[config.mk]
export PLATFORM = asap7
export DESIGN_NAME = mulf_norm_round_flat
export DESIGN_NICKNAME = d
export VERILOG_FILES = /design/src/rtl/mulf_norm_round_if.sv /design/src/rtl/mulf_norm_round.sv /design/src/flat_wrapper.sv
export SDC_FILE = /design/constraint.sdc
export NUM_CORES = 1
export LEC_CHECK = 0
export ABC_CLOCK_PERIOD_IN_PS = 240
export BUFFER_PORTS_ARGS = -buffer_cell BUFx2_ASAP7_75t_R
export CAP_MARGIN = 20
export CORE_MARGIN = 1.5
export CORE_UTILIZATION = 40
export CORNER = BC
export DETAILED_ROUTE_END_ITERATION = 12
export PLACE_DENSITY = 0.65
export SYNTH_ARGS = -nofsm -noshare
export SYNTH_HDL_FRONTEND = slang
export SYNTH_SLANG_ARGS = --single-unit
[constraint.sdc]
# times in ps, capacitances in fF
create_clock -name clk -period 240 [get_ports clk]
set_input_delay 24 -clock clk [delete_from_list [all_inputs] [get_ports clk]]
set_output_delay 24 -clock clk [all_outputs]
set_load 1 [all_outputs]
[src/rtl/mulf_norm_round_if.sv]
// Handshake bundle for the multiplier normalise/round stage.
// slave modport is the stage's view; master is the upstream/downstream driver.
interface mulf_norm_round_if #(
  parameter int PROD_W = 48,
  parameter int EXP_W  = 10
);
  logic                    in_valid;
  logic                    in_ready;
  logic                    in_sign;
  logic signed [EXP_W-1:0] in_exp;
  logic [PROD_W-1:0]       in_prod;
  logic [1:0]              in_class;
  logic                    out_valid;
  logic                    out_ready;
  logic [31:0]             out_result;
  logic [2:0]              out_flags;

  modport slave (
    input  in_valid, in_sign, in_exp, in_prod, in_class, out_ready,
    output in_ready, out_valid, out_result, out_flags
  );

  modport master (
    output in_valid, in_sign, in_exp, in_prod, in_class, out_ready,
    input  in_ready, out_valid, out_result, out_flags
  );
endinterface

[src/rtl/mulf_norm_round.sv]
// Normalise/round/pack stage behind the fp32 multiplier core.
// Stage 1 normalises the 48-bit product, stage 2 rounds, detects
// overflow/underflow (flush to zero) and applies class overrides.
// Build option: define MULF_ROUND_EN for round-to-nearest-even;
// otherwise the fraction is truncated (inexact still reported).
module mulf_norm_round #(
  parameter int PROD_W = 48,
  parameter int EXP_W  = 10
) (
  input  logic clk,
  input  logic rst_n,
  mulf_norm_round_if.slave bus
);
  localparam int STAGES = 2;
  localparam logic [1:0] CLS_NORM = 2'b00;
  localparam logic [1:0] CLS_ZERO = 2'b01;
  localparam logic [1:0] CLS_INF  = 2'b10;
  localparam logic signed [EXP_W+1:0] EMAX = 255;

  typedef struct packed {
    logic                  sign;
    logic [1:0]            cls;
    logic [22:0]           frac;
    logic                  g;
    logic                  s;
    logic signed [EXP_W:0] e;
  } s1_t;

  logic [STAGES:1] vld_pipe;
  logic            s2_adv;
  s1_t             s1_d, s1_q;
  logic [31:0]     res_d, res_q;
  logic [2:0]      flg_d, flg_q;

  // Stage 2 working values
  logic                    inc;
  logic [23:0]             fr_r;
  logic signed [EXP_W+1:0] e_r;
  logic                    uflow;

  assign s2_adv        = !vld_pipe[2] || bus.out_ready;
  assign bus.in_ready  = !vld_pipe[1] || s2_adv;
  assign bus.out_valid = vld_pipe[2];
  assign bus.out_result = res_q;
  assign bus.out_flags  = flg_q;

  // Normalise: the product of two [1,2) mantissas lies in [1,4), so at most a one-bit shift
  always_comb begin
    s1_d      = '0;
    s1_d.sign = bus.in_sign;
    s1_d.cls  = bus.in_class;
    s1_d.e    = {bus.in_exp[EXP_W-1], bus.in_exp}
              + {{EXP_W{1'b0}}, bus.in_prod[PROD_W-1]};
    if (bus.in_prod[PROD_W-1]) begin
      s1_d.frac = bus.in_prod[PROD_W-2 -: 23];
      s1_d.g    = bus.in_prod[PROD_W-25];
      s1_d.s    = |bus.in_prod[PROD_W-26:0];
    end else begin
      s1_d.frac = bus.in_prod[PROD_W-3 -: 23];
      s1_d.g    = bus.in_prod[PROD_W-26];
      s1_d.s    = |bus.in_prod[PROD_W-27:0];
    end
  end

  // Round, range-check and pack; class override wins over everything
  always_comb begin
`ifdef MULF_ROUND_EN
    inc = s1_q.g && (s1_q.s || s1_q.frac[0]);
`else
    inc = 1'b0;
`endif
    fr_r  = {1'b0, s1_q.frac} + {23'd0, inc};
    e_r   = {s1_q.e[EXP_W], s1_q.e} + {{(EXP_W+1){1'b0}}, fr_r[23]};
    // underflow looks at the exponent before any rounding carry
    uflow = s1_q.e[EXP_W] || (s1_q.e == '0);
    res_d = {s1_q.sign, e_r[7:0], fr_r[22:0]};
    flg_d = {2'b00, s1_q.g | s1_q.s};
    if (s1_q.cls == CLS_NORM) begin
      if (uflow) begin
        res_d = {s1_q.sign, 31'd0};
        flg_d = 3'b011;
      end else if (e_r >= EMAX) begin
        res_d = {s1_q.sign, 8'hFF, 23'd0};
        flg_d = 3'b101;
      end
    end else begin
      flg_d = 3'b000;
      if (s1_q.cls == CLS_ZERO)     res_d = {s1_q.sign, 31'd0};
      else if (s1_q.cls == CLS_INF) res_d = {s1_q.sign, 8'hFF, 23'd0};
      else                          res_d = 32'h7FC00000;
    end
  end

  // Pipeline registers: stage 1 refills when it empties or moves on, stage 2 holds under stall
  always_ff @(posedge clk or negedge rst_n) begin
    if (!rst_n) begin
      vld_pipe <= '0;
      s1_q     <= '0;
      res_q    <= '0;
      flg_q    <= '0;
    end else begin
      if (bus.in_ready) begin
        vld_pipe[1] <= bus.in_valid;
        if (bus.in_valid) s1_q <= s1_d;
      end
      if (s2_adv) begin
        vld_pipe[2] <= vld_pipe[1];
        if (vld_pipe[1]) begin
          res_q <= res_d;
          flg_q <= flg_d;
        end
      end
    end
  end
endmodule
[src/flat_wrapper.sv]
// flat-port wrapper written by rule: the top's interface ports become plain ports
module mulf_norm_round_flat 
#(
  parameter int PROD_W = 48,
  parameter int EXP_W  = 10
)
  (clk, rst_n, bus_in_valid, bus_in_sign, bus_in_exp, bus_in_prod, bus_in_class, bus_out_ready, bus_in_ready, bus_out_valid, bus_out_result, bus_out_flags);
  mulf_norm_round_if #(.PROD_W(PROD_W), .EXP_W(EXP_W)) bus_i ();
  input  logic clk;
  input  logic rst_n;
  input wire logic [$bits(bus_i.in_valid)-1:0] bus_in_valid;
  input wire logic [$bits(bus_i.in_sign)-1:0] bus_in_sign;
  input wire logic [$bits(bus_i.in_exp)-1:0] bus_in_exp;
  input wire logic [$bits(bus_i.in_prod)-1:0] bus_in_prod;
  input wire logic [$bits(bus_i.in_class)-1:0] bus_in_class;
  input wire logic [$bits(bus_i.out_ready)-1:0] bus_out_ready;
  output wire logic [$bits(bus_i.in_ready)-1:0] bus_in_ready;
  output wire logic [$bits(bus_i.out_valid)-1:0] bus_out_valid;
  output wire logic [$bits(bus_i.out_result)-1:0] bus_out_result;
  output wire logic [$bits(bus_i.out_flags)-1:0] bus_out_flags;
  assign bus_i.in_valid = bus_in_valid;
  assign bus_i.in_sign = bus_in_sign;
  assign bus_i.in_exp = bus_in_exp;
  assign bus_i.in_prod = bus_in_prod;
  assign bus_i.in_class = bus_in_class;
  assign bus_i.out_ready = bus_out_ready;
  assign bus_in_ready = bus_i.in_ready;
  assign bus_out_valid = bus_i.out_valid;
  assign bus_out_result = bus_i.out_result;
  assign bus_out_flags = bus_i.out_flags;
  mulf_norm_round #(.PROD_W(PROD_W), .EXP_W(EXP_W)) u_core (.clk(clk), .rst_n(rst_n), .bus(bus_i));
endmodule
==> impl_metrics.tcl, run 1 <==
set metrics [dict create \
    status "finished, final reports clean" \
    fin_setup_tns_ps 0 \
    worstPathArrival_ps 239 \
    p_leak_nw 34.2 \
    drv_slew 0 \
    critPathBufInv 0 \
    worst_ep_required_time_ps 273 \
    die-area_um2 225 \
    grt_max_degree 49 \
    synth.avg_cell_area_um2 0.142 \
    cts_tree "built" \
    vias 4117 \
    power.density_nw_per_um2 15800 \
    hp-class "in -> async" \
    fmax_mhz 4860 \
    drc 0 \
    layout-drive-gt1-share_pct 34.5 \
    setup_viol 0 \
    drt_wl_total_mm 1.18 \
    path_delay_family "simple AND/OR/NAND/NOR gates" \
    grt_pass1_wl_mm 1.88 \
    grtUsagem3_pct 10.2 \
    cp-start-kind "register" \
    track_usage_pct 6.45 \
    grtUsagem2_pct 16.6 \
    crit_path_end_kind "register" \
    fin_worst_hold_slack_ps 1.04 \
    fin_worst_skew_ps 2.90 \
    area_delta_synth_final_pct 25.6 \
    rsz0062_at_grt "no" \
    peakVddDrop_mv 3.57 \
    netlist_area_um2 57.7 \
    post-cts-setup-buffers 0 \
    drt-pass1-iter-count 4 \
    design_area_um2 72.4 \
    cts_made_buffers 9 \
    detail-route-antenna-nets 0 \
    fp-row-count 44 \
    antenna-diode-count 0 \
    reg2reg_slack_ps 34 \
    grt_use_m4_pct 2.72 \
    ys_ff_latch 76 \
    wire_per_inst_um 1.73 \
    gp_congestion 0.542 \
    maxCapViolations 0 \
    fp.dieH_um 15.0 \
    placed_cell_area_um2 69.7 \
    die_x_um 15.0 \
    gr-total-overflow 0 \
    fin_crit_sh_pct 85.7 \
    relSlewSlack_pct 66.8 \
    root_buffer "BUFx4" \
    fin_crit_ps 206 \
    hold_viol 0 \
    cts.repair.resized 0 \
    cts_sinks 76 \
    coreArea_um2 142 \
    dp_hpwl_um 939 \
    clock_latency_ps 47 \
    initial_core_util_pct 40.5 \
    drt_iter0_markers 121 \
    place.port_buffers 101 \
    worst-setup-path-type "reg -> reg" \
    yosysSeqAreaShare_pct 49.9 \
    yosys_warnings 1 \
    clockBufferDepth 2 \
    cpMaxStageDelayCell "DFFASRHQNx1" \
    slowest_delay_ps 54 \
    synth_cell_type_count 30 \
    crit_chain "OR3x1, AND2x4, OA211x2, AOI21x1" \
    tightest_slew_ps 106 \
    htree_levels 3 \
    vias_per_cell 6.06 \
    cp_max_fo 46 \
    grt_pass1_vias 3702 \
    ioPinCount 102 \
    syn_inst 405 \
    clkTransAtPathRegs_ps 17 \
    layout.nets 651 \
    grt_busiest_layer "M2" \
]
metal layers:
| layer | routed length (um) | part of all wire (%) |
|---|---|---|
| M2 | 532 | 45 |
| M3 | 471 | 40 |
| M4 | 121 | 10 |
| M5 | 52 | 4.4 |
| M6 | 0 | 0 |
| M7 | 0 | 0 |
synth_stat cells:
| cell | n | area (um^2) |
|---|---|---|
| AND4x1 | 28 | 2.86 |
| NAND3x1 | 1 | 0.160 |
| OA211x2 | 15 | 1.75 |
| AO32x1 | 1 | 0.117 |
| DFFASRHQNx1 | 76 | 28.8 |
| OR4x1 | 7 | 0.714 |
| AND2x2 | 5 | 0.437 |
| AO21x1 | 17 | 1.49 |
| AND2x4 | 1 | 0.146 |
| OR2x2 | 2 | 0.175 |
| BUFx2 | 17 | 1.24 |
| NOR2x1 | 17 | 1.49 |
| TIEHIx1 | 1 | 0.0437 |
| OAI22x1 | 2 | 0.292 |
| AND3x1 | 5 | 0.437 |
| NAND2x1 | 40 | 3.50 |
| BUFx3 | 4 | 0.350 |
| AOI21x1 | 22 | 2.57 |
| AO221x1 | 8 | 1.17 |
| OA22x2 | 1 | 0.146 |
| OAI21x1 | 3 | 0.350 |
| AND5x1 | 2 | 0.233 |
| AO21x2 | 19 | 1.94 |
| OA21x2 | 22 | 2.25 |
| OR5x1 | 3 | 0.350 |
| INVx1 | 77 | 3.37 |
| XOR2x2 | 5 | 0.802 |
| AO22x1 | 1 | 0.131 |
| BUFx6f | 2 | 0.292 |
| OR3x1 | 1 | 0.0875 |
flip-flops by register name, indices dropped and copies added, names as in the netlist:
name                   cells
u_core.bus.out_result     32
u_core.bus.out_flags       3
u_core.s1_q               39
u_core.vld_pipe            2
logic make-up (layout without fill, tap and decap cells):
kind of cell	count (synthesis)	count (layout)	synth area share (%)
simple gates	112	112	18.4
compound gates	111	111	21.1
buf+inv	100	211	9.10
flops	76	76	49.9
xor+xnor	5	5	1.39
other cells	1	76	0.0758
final timing paths:
path | startpoint | to | cells past startpoint
min in group clk | bus_in_exp[2] | u_core.s1_q[2]$_DFFE_PN0P_ | 4
worst max register to register | u_core.vld_pipe[1]$_DFFE_PN0P_ | u_core.s1_q[19]$_DFFE_PN0P_ | 4
worst max-delay path | u_core.vld_pipe[1]$_DFFE_PN0P_ | u_core.s1_q[19]$_DFFE_PN0P_ | 4
worst min register to register | u_core.s1_q[38]$_DFFE_PN0P_ | u_core.bus.out_result[31]$_DFFE_PN0P_ | 1
max in group asynchronous | rst_n | u_core.s1_q[1]$_DFFE_PN0P_ | 3
worst min-delay path | rst_n | u_core.bus.out_result[9]$_DFFE_PN0P_ | 2
worst register-to-register path, stage delays in order, from the launching register on:
cell,delay [ps]
DFFASRHQNx1,54
OR3x1,38
AND2x4,40
OA211x2,51
AOI21x1,10
what timing repair did:
item	CTS	global route
hold buffers	9	1
hold endpoints to repair	35	1
setup endpoints to repair	0	0
power by group:
part           total (W)  switching [W]  internal (W)
Combinational   0.000289       0.000153      0.000136
Sequential      0.000500      0.0000444      0.000456
Clock           0.000353       0.000161      0.000192
through the flow:
step | std cells | worst slack [ps] | utilization [%] | power, W
after CTS | 678 | 39.1 | 50.8 | 0.00115
after floorplan | 480 | 68.2 | - | 0.000709
final | 679 | 34.4 | 50.9 | 0.00114
after global placement | 653 | 44.8 | 49.0 | 0.000795
after detailed placement | 653 | 42.3 | 49.0 | 0.000798
after global routing | 679 | 27.5 | 50.9 | 0.00118
final cells by class:
class,count,area [um^2]
inverters,77,3.37
flip-flops and latches,76,28.8
fillers,794,70.0
repair buffers,118,8.82
clock buffers,14,1.81
multi-input cells,228,23.6
tie cells,76,3.32
well taps,88,2.57
clock inverters,2,0.160
placed cells by master, fill, tap and decap left out, types with 8 or more instances in the layout:
master	n
AND4x1	28
AO21x1	17
AO21x2	19
AO221x1	8
AOI21x1	22
BUFx2	112
BUFx4	9
DFFASRHQNx1	76
INVx1	77
NAND2x1	40
NOR2x1	17
OA211x2	15
OA21x2	22
TIEHIx1	76
Note: power is estimated with default switching activity, not from simulation.
==> run 2: changes to the inputs <==
--- a/config.mk
+++ b/config.mk
@@ -5,7 +5,7 @@
 export SDC_FILE = /design/constraint.sdc
 export NUM_CORES = 1
 export LEC_CHECK = 0
-export ABC_CLOCK_PERIOD_IN_PS = 240
+export ABC_CLOCK_PERIOD_IN_PS = 210
 export BUFFER_PORTS_ARGS = -buffer_cell BUFx2_ASAP7_75t_R
 export CAP_MARGIN = 20
 export CORE_MARGIN = 1.5
==> constraint.sdc (replaced) <==
# times in ps, capacitances in fF
create_clock -name clk -period 210 [get_ports clk]
set_input_delay 21 -clock clk [delete_from_list [all_inputs] [get_ports clk]]
set_output_delay 21 -clock clk [all_outputs]
set_load 1 [all_outputs]
==> impl_metrics.tcl, run 2 (synthesis results as in run 1) <==
set metrics [dict create \
    peakVddDrop_mv 4.43 \
    final_cell_mix "BUFx2, INVx1, DFFASRHQNx1, TIEHIx1, NAND2x1" \
    drt-pass1-iter-count 3 \
    path_delay_family "simple AND/OR/NAND/NOR gates" \
    post-cts-setup-buffers 0 \
    drt_iter0_markers 63 \
    place.port_buffers 101 \
    fin_worst_skew_ps 2.62 \
    vias_per_cell 6.12 \
    fin_crit_ps 198 \
    grt_max_degree 46 \
    gp_congestion 0.539 \
    drt_wl_total_mm 1.21 \
    cts_tree "built" \
    status "finished, final reports clean" \
    track_usage_pct 6.52 \
    relSlewSlack_pct 69.4 \
    p_leak_nw 35.5 \
    htree_levels 3 \
    fmax_mhz 5050 \
    detail-route-antenna-nets 0 \
    die_x_um 15.0 \
    coreArea_um2 142 \
    crit_chain "OR3x1, AND2x4, OA211x2, BUFx2, AOI21x1" \
    cp_max_fo 33 \
    die-area_um2 225 \
    cts_sinks 76 \
    cts_hold_buffers 26 \
    hp-class "in -> reg" \
    layout.nets 682 \
    critPathBufInv 1 \
    root_buffer "BUFx4" \
    mostFrequentLayoutCell "BUFx2" \
    cts_made_buffers 9 \
    maxCapViolations 0 \
    fin_crit_sh_pct 94.2 \
    antenna-diode-count 0 \
    power.density_nw_per_um2 17400 \
    worst-setup-path-type "reg -> reg" \
    post-route-util_pct 52.4 \
    clock_latency_ps 46 \
    regMostFlops "u_core.s1_q" \
    cts.repair.resized 0 \
    worstPathArrival_ps 231 \
    area_delta_synth_final_pct 29.3 \
    slowest_delay_ps 44 \
    largest_reg_flops 39 \
    fin_worst_hold_slack_ps 0.866 \
    crit_path_end_kind "register" \
    fp-row-count 44 \
    fin_setup_tns_ps 0 \
    cp-start-kind "register" \
    hold_viol 0 \
    vias 4345 \
    fp.dieH_um 15.0 \
    dp_hpwl_um 970 \
    clkTransAtPathRegs_ps 17 \
    wire_per_inst_um 1.70 \
    worst_ep_required_time_ps 243 \
    p_total_w 0.00130 \
    drv_slew 0 \
    ioPinCount 102 \
    grt_pass1_wl_mm 1.93 \
    drc 0 \
    tightest_slew_ps 97.9 \
    layoutNonFillerInstCount 710 \
    setup_viol 0 \
    rsz0062_at_grt "no" \
    initial_core_util_pct 40.5 \
    cpMaxStageDelayCell "DFFASRHQNx1" \
    gr-total-overflow 0 \
    clockBufferDepth 2 \
    layout-drive-gt1-share_pct 37.8 \
    grt_pass1_vias 3899 \
    placed_cells 658 \
]
## run 2: cell types whose count changed in the layout (fill, tap and decap cells not counted), sizes merged
cell and change:
BUF +30, INV +1
## run 2: cell type report
cell class | count | area, um^2
multi-input cells | 228 | 23.6
clock inverters | 3 | 0.219
fillers | 787 | 67.8
repair buffers | 149 | 11.1
inverters | 77 | 3.37
tie cells | 76 | 3.32
clock buffers | 13 | 1.62
flip-flops and latches | 76 | 28.8
well taps | 88 | 2.57
## run 2: worst min-delay path, delay by kind of cell
kind	cells	cell delay [ps]
AND/OR/NAND/NOR	1	6
buffers and inverters	1	11
AO/OA/AOI/OAI	2	22
## run 2: routing by layer
layer	vias to the layer above	track usage (%)	routed length [um]
M7	-	0	0
M6	0	0	0
M5	2	2.32	46
M4	48	2.82	121
M3	219	10.8	507
M2	2371	16.4	531
M1	1705	-	-
## run 2: power breakdown
part	total [W]	switching (W)	internal, W
sequential	0.000570	0.0000489	0.000521
combinational	0.000350	0.000182	0.000167
clock	0.000380	0.000186	0.000195
## run 2: worst paths after layout
check / cells past startpoint / to / from / slack, ps
hold reg to reg: 1 / u_core.bus.out_result[31]$_DFFE_PN0P_ / u_core.s1_q[38]$_DFFE_PN0P_ / 39
hold / removal: 4 / u_core.s1_q[12]$_DFFE_PN0P_ / bus_in_prod[22] / 0.9
max in group asynchronous: 4 / u_core.bus.out_result[21]$_DFFE_PN0P_ / rst_n / 145
setup / recovery: 5 / u_core.s1_q[25]$_DFFE_PN0P_ / u_core.vld_pipe[2]$_DFFE_PN0P_ / 12
setup reg to reg: 5 / u_core.s1_q[25]$_DFFE_PN0P_ / u_core.vld_pipe[2]$_DFFE_PN0P_ / 12
min in group asynchronous: 3 / u_core.s1_q[22]$_DFFE_PN0P_ / rst_n / 2
## run 2: stage by stage
step / setup slack, ps / area [um^2]
floorplan: 38.2 / 61.0
global placement: 32.3 / 70.1
detailed placement: 30.5 / 70.1
CTS: 22.0 / 73.8
global route: 12.4 / 74.6
finish: 12.2 / 74.6
==> run 3: changes to the inputs <==
==> constraint.sdc (replaced) <==
# times in ps, capacitances in fF
create_clock -name clk -period 210 [get_ports clk]
set_input_delay 42 -clock clk [delete_from_list [all_inputs] [get_ports clk]]
set_output_delay 42 -clock clk [all_outputs]
set_load 1 [all_outputs]
==> impl_metrics.tcl, run 3 (synthesis results as in run 1) <==
set metrics [dict create \
    drt_wl_total_mm 1.20 \
    clockBufferDepth 2 \
    grt_pass1_wl_mm 1.90 \
    cts.repair.resized 0 \
    rr_startpoint "u_core.s1_q[2]$_DFFE_PN0P_" \
    maxCapViolations 0 \
    fin_crit_sh_pct 92.1 \
    area_delta_synth_final_pct 25.7 \
    gr-total-overflow 0 \
    die-area_um2 225 \
    hold_viol 0 \
    worst_ep_required_time_ps 168 \
    cts_sinks 76 \
    rsz0062_at_grt "no" \
    clkTransAtPathRegs_ps 17 \
    clock_latency_ps 47 \
    vias 4130 \
    place.port_buffers 101 \
    power.density_nw_per_um2 18100 \
    grt_pass1_vias 3695 \
    cts_made_buffers 9 \
    hold_path.startpoint "bus_out_ready" \
    antenna-diode-count 0 \
    status "finished, final reports clean" \
    coreArea_um2 142 \
    crit_path_end_kind "output port" \
    dp_hpwl_um 977 \
    fin_worst_skew_ps 2.70 \
    gp_congestion 0.536 \
    path_delay_family "flip-flops" \
    grtUsagem3_pct 10.1 \
    die_x_um 15.0 \
    fin_crit_ps 193 \
    drv_slew 0 \
    fin_setup_tns_ps 0 \
    cp_max_fo 4 \
    peakVddDrop_mv 4.21 \
    grt_busiest_layer "M2" \
    grt_use_m4_pct 3.07 \
    drc 0 \
    reg2reg_slack_ps 29 \
    tightest_slew_ps 105 \
    fillCellCount 772 \
    cts_tree "built" \
    pre_cts_slack_ps 24.8 \
    slowest_delay_ps 44 \
    critPathBufInv 2 \
    r2r-end "u_core.bus.out_result[11]$_DFFE_PN0P_" \
    ioPinCount 102 \
    min_to "u_core.vld_pipe[2]$_DFFE_PN0P_" \
    r2r_cells 5 \
    track_usage_pct 6.47 \
    drt-pass1-iter-count 2 \
    fp-row-count 44 \
    worst-setup-path-type "reg -> out" \
    wire_per_inst_um 1.78 \
    detail-route-antenna-nets 0 \
    vias_per_cell 6.10 \
    initial_core_util_pct 40.5 \
    setup_viol 0 \
    mostFrequentLayoutCell "BUFx2" \
    p_leak_nw 34.5 \
    fp.dieH_um 15.0 \
    layout.nets 649 \
    hp-class "in -> reg" \
    relSlewSlack_pct 67.1 \
    layout-drive-gt1-share_pct 34.3 \
    cp-start-kind "register" \
    htree_levels 3 \
    grtUsagem2_pct 16.5 \
    hold_depth 2 \
    fmax_mhz 5170 \
    final_cell_mix "BUFx2, INVx1, DFFASRHQNx1, TIEHIx1, NAND2x1" \
    cpMaxStageDelayCell "DFFASRHQNx1" \
    crit_chain "OR3x1, BUFx3, BUFx2" \
    regMostFlops "u_core.s1_q" \
    drt_iter0_markers 82 \
    setup_ws_ps 16.5 \
    worstPathArrival_ps 151 \
    grt_max_degree 48 \
    largest_reg_flops 39 \
    root_buffer "BUFx4" \
]
## run 3: cell count changes in the layout (fill, tap and decap cells not counted)
cell	before	now
INVx3	3	1
BUFx2	137	102
BUFx6f	1	4
BUFx12	0	2
BUFx8	4	2
INVx4	0	1
## run 3: layer usage
layer,vias up,wire [um]
M3,213,495
M2,2228,524
M5,0,54
M7,-,0
M4,50,127
M6,0,0
M1,1639,-
## run 3: power by group
part	internal [W]	leakage [nW]	total (W)	switching, W
clock	0.000220	1.60	0.000407	0.000187
combinational	0.000160	24.2	0.000342	0.000182
sequential	0.000521	8.69	0.000567	0.0000459
## run 3: cell type report
cell class	instances	area (um^2)	share of cell area [%]
Tap cell	88	2.57	3.54
Clock inverter	2	0.160	0.221
Tie cell	76	3.32	4.58
Clock buffer	14	1.81	2.49
Inverter	77	3.37	4.64
Sequential cell	76	28.8	39.7
Timing Repair Buffer	116	8.91	12.3
Multi-Input combinational cell	228	23.6	32.5
## run 3: worst max-delay path by stage
stage | startpoint | to | slack, ps | cells past startpoint
detailed placement | bus_out_ready | u_core.s1_q[22]$_DFFE_PN0P_ | 25 | 6
CTS | u_core.vld_pipe[1]$_DFFE_PN0P_ | bus_in_ready | 2 | 3
global placement | bus_out_ready | u_core.s1_q[22]$_DFFE_PN0P_ | 26 | 6
global route | u_core.vld_pipe[2]$_DFFE_PN0P_ | bus_in_ready | 10 | 3
floorplan | u_core.s1_q[37]$_DFFE_PN0P_ | u_core.bus.out_result[3]$_DFFE_PN0P_ | 38 | 5
finish | u_core.vld_pipe[2]$_DFFE_PN0P_ | bus_in_ready | 17 | 3
## run 3: what timing repair did
item,CTS,global route
hold endpoints to repair,0,0
setup buffers,0,1
hold buffers,0,0
setup endpoints to repair,0,1
## run 3: stage by stage
stage / cells / hold WS (ps) / area, um^2 / util, % / power, W
2_1_floorplan: 480 / 25.1 / 61.0 / - / 0.000811
3_3_place_gp: 660 / 39.4 / 70.5 / 49.5 / 0.000917
3_5_place_dp: 660 / 39.9 / 70.5 / 49.5 / 0.000922
6_report: 677 / 2.35 / 72.5 / 50.9 / 0.00132
4_1_cts: 676 / 1.23 / 72.4 / 50.9 / 0.00132
5_1_grt: 677 / 0.362 / 72.5 / 50.9 / 0.00136
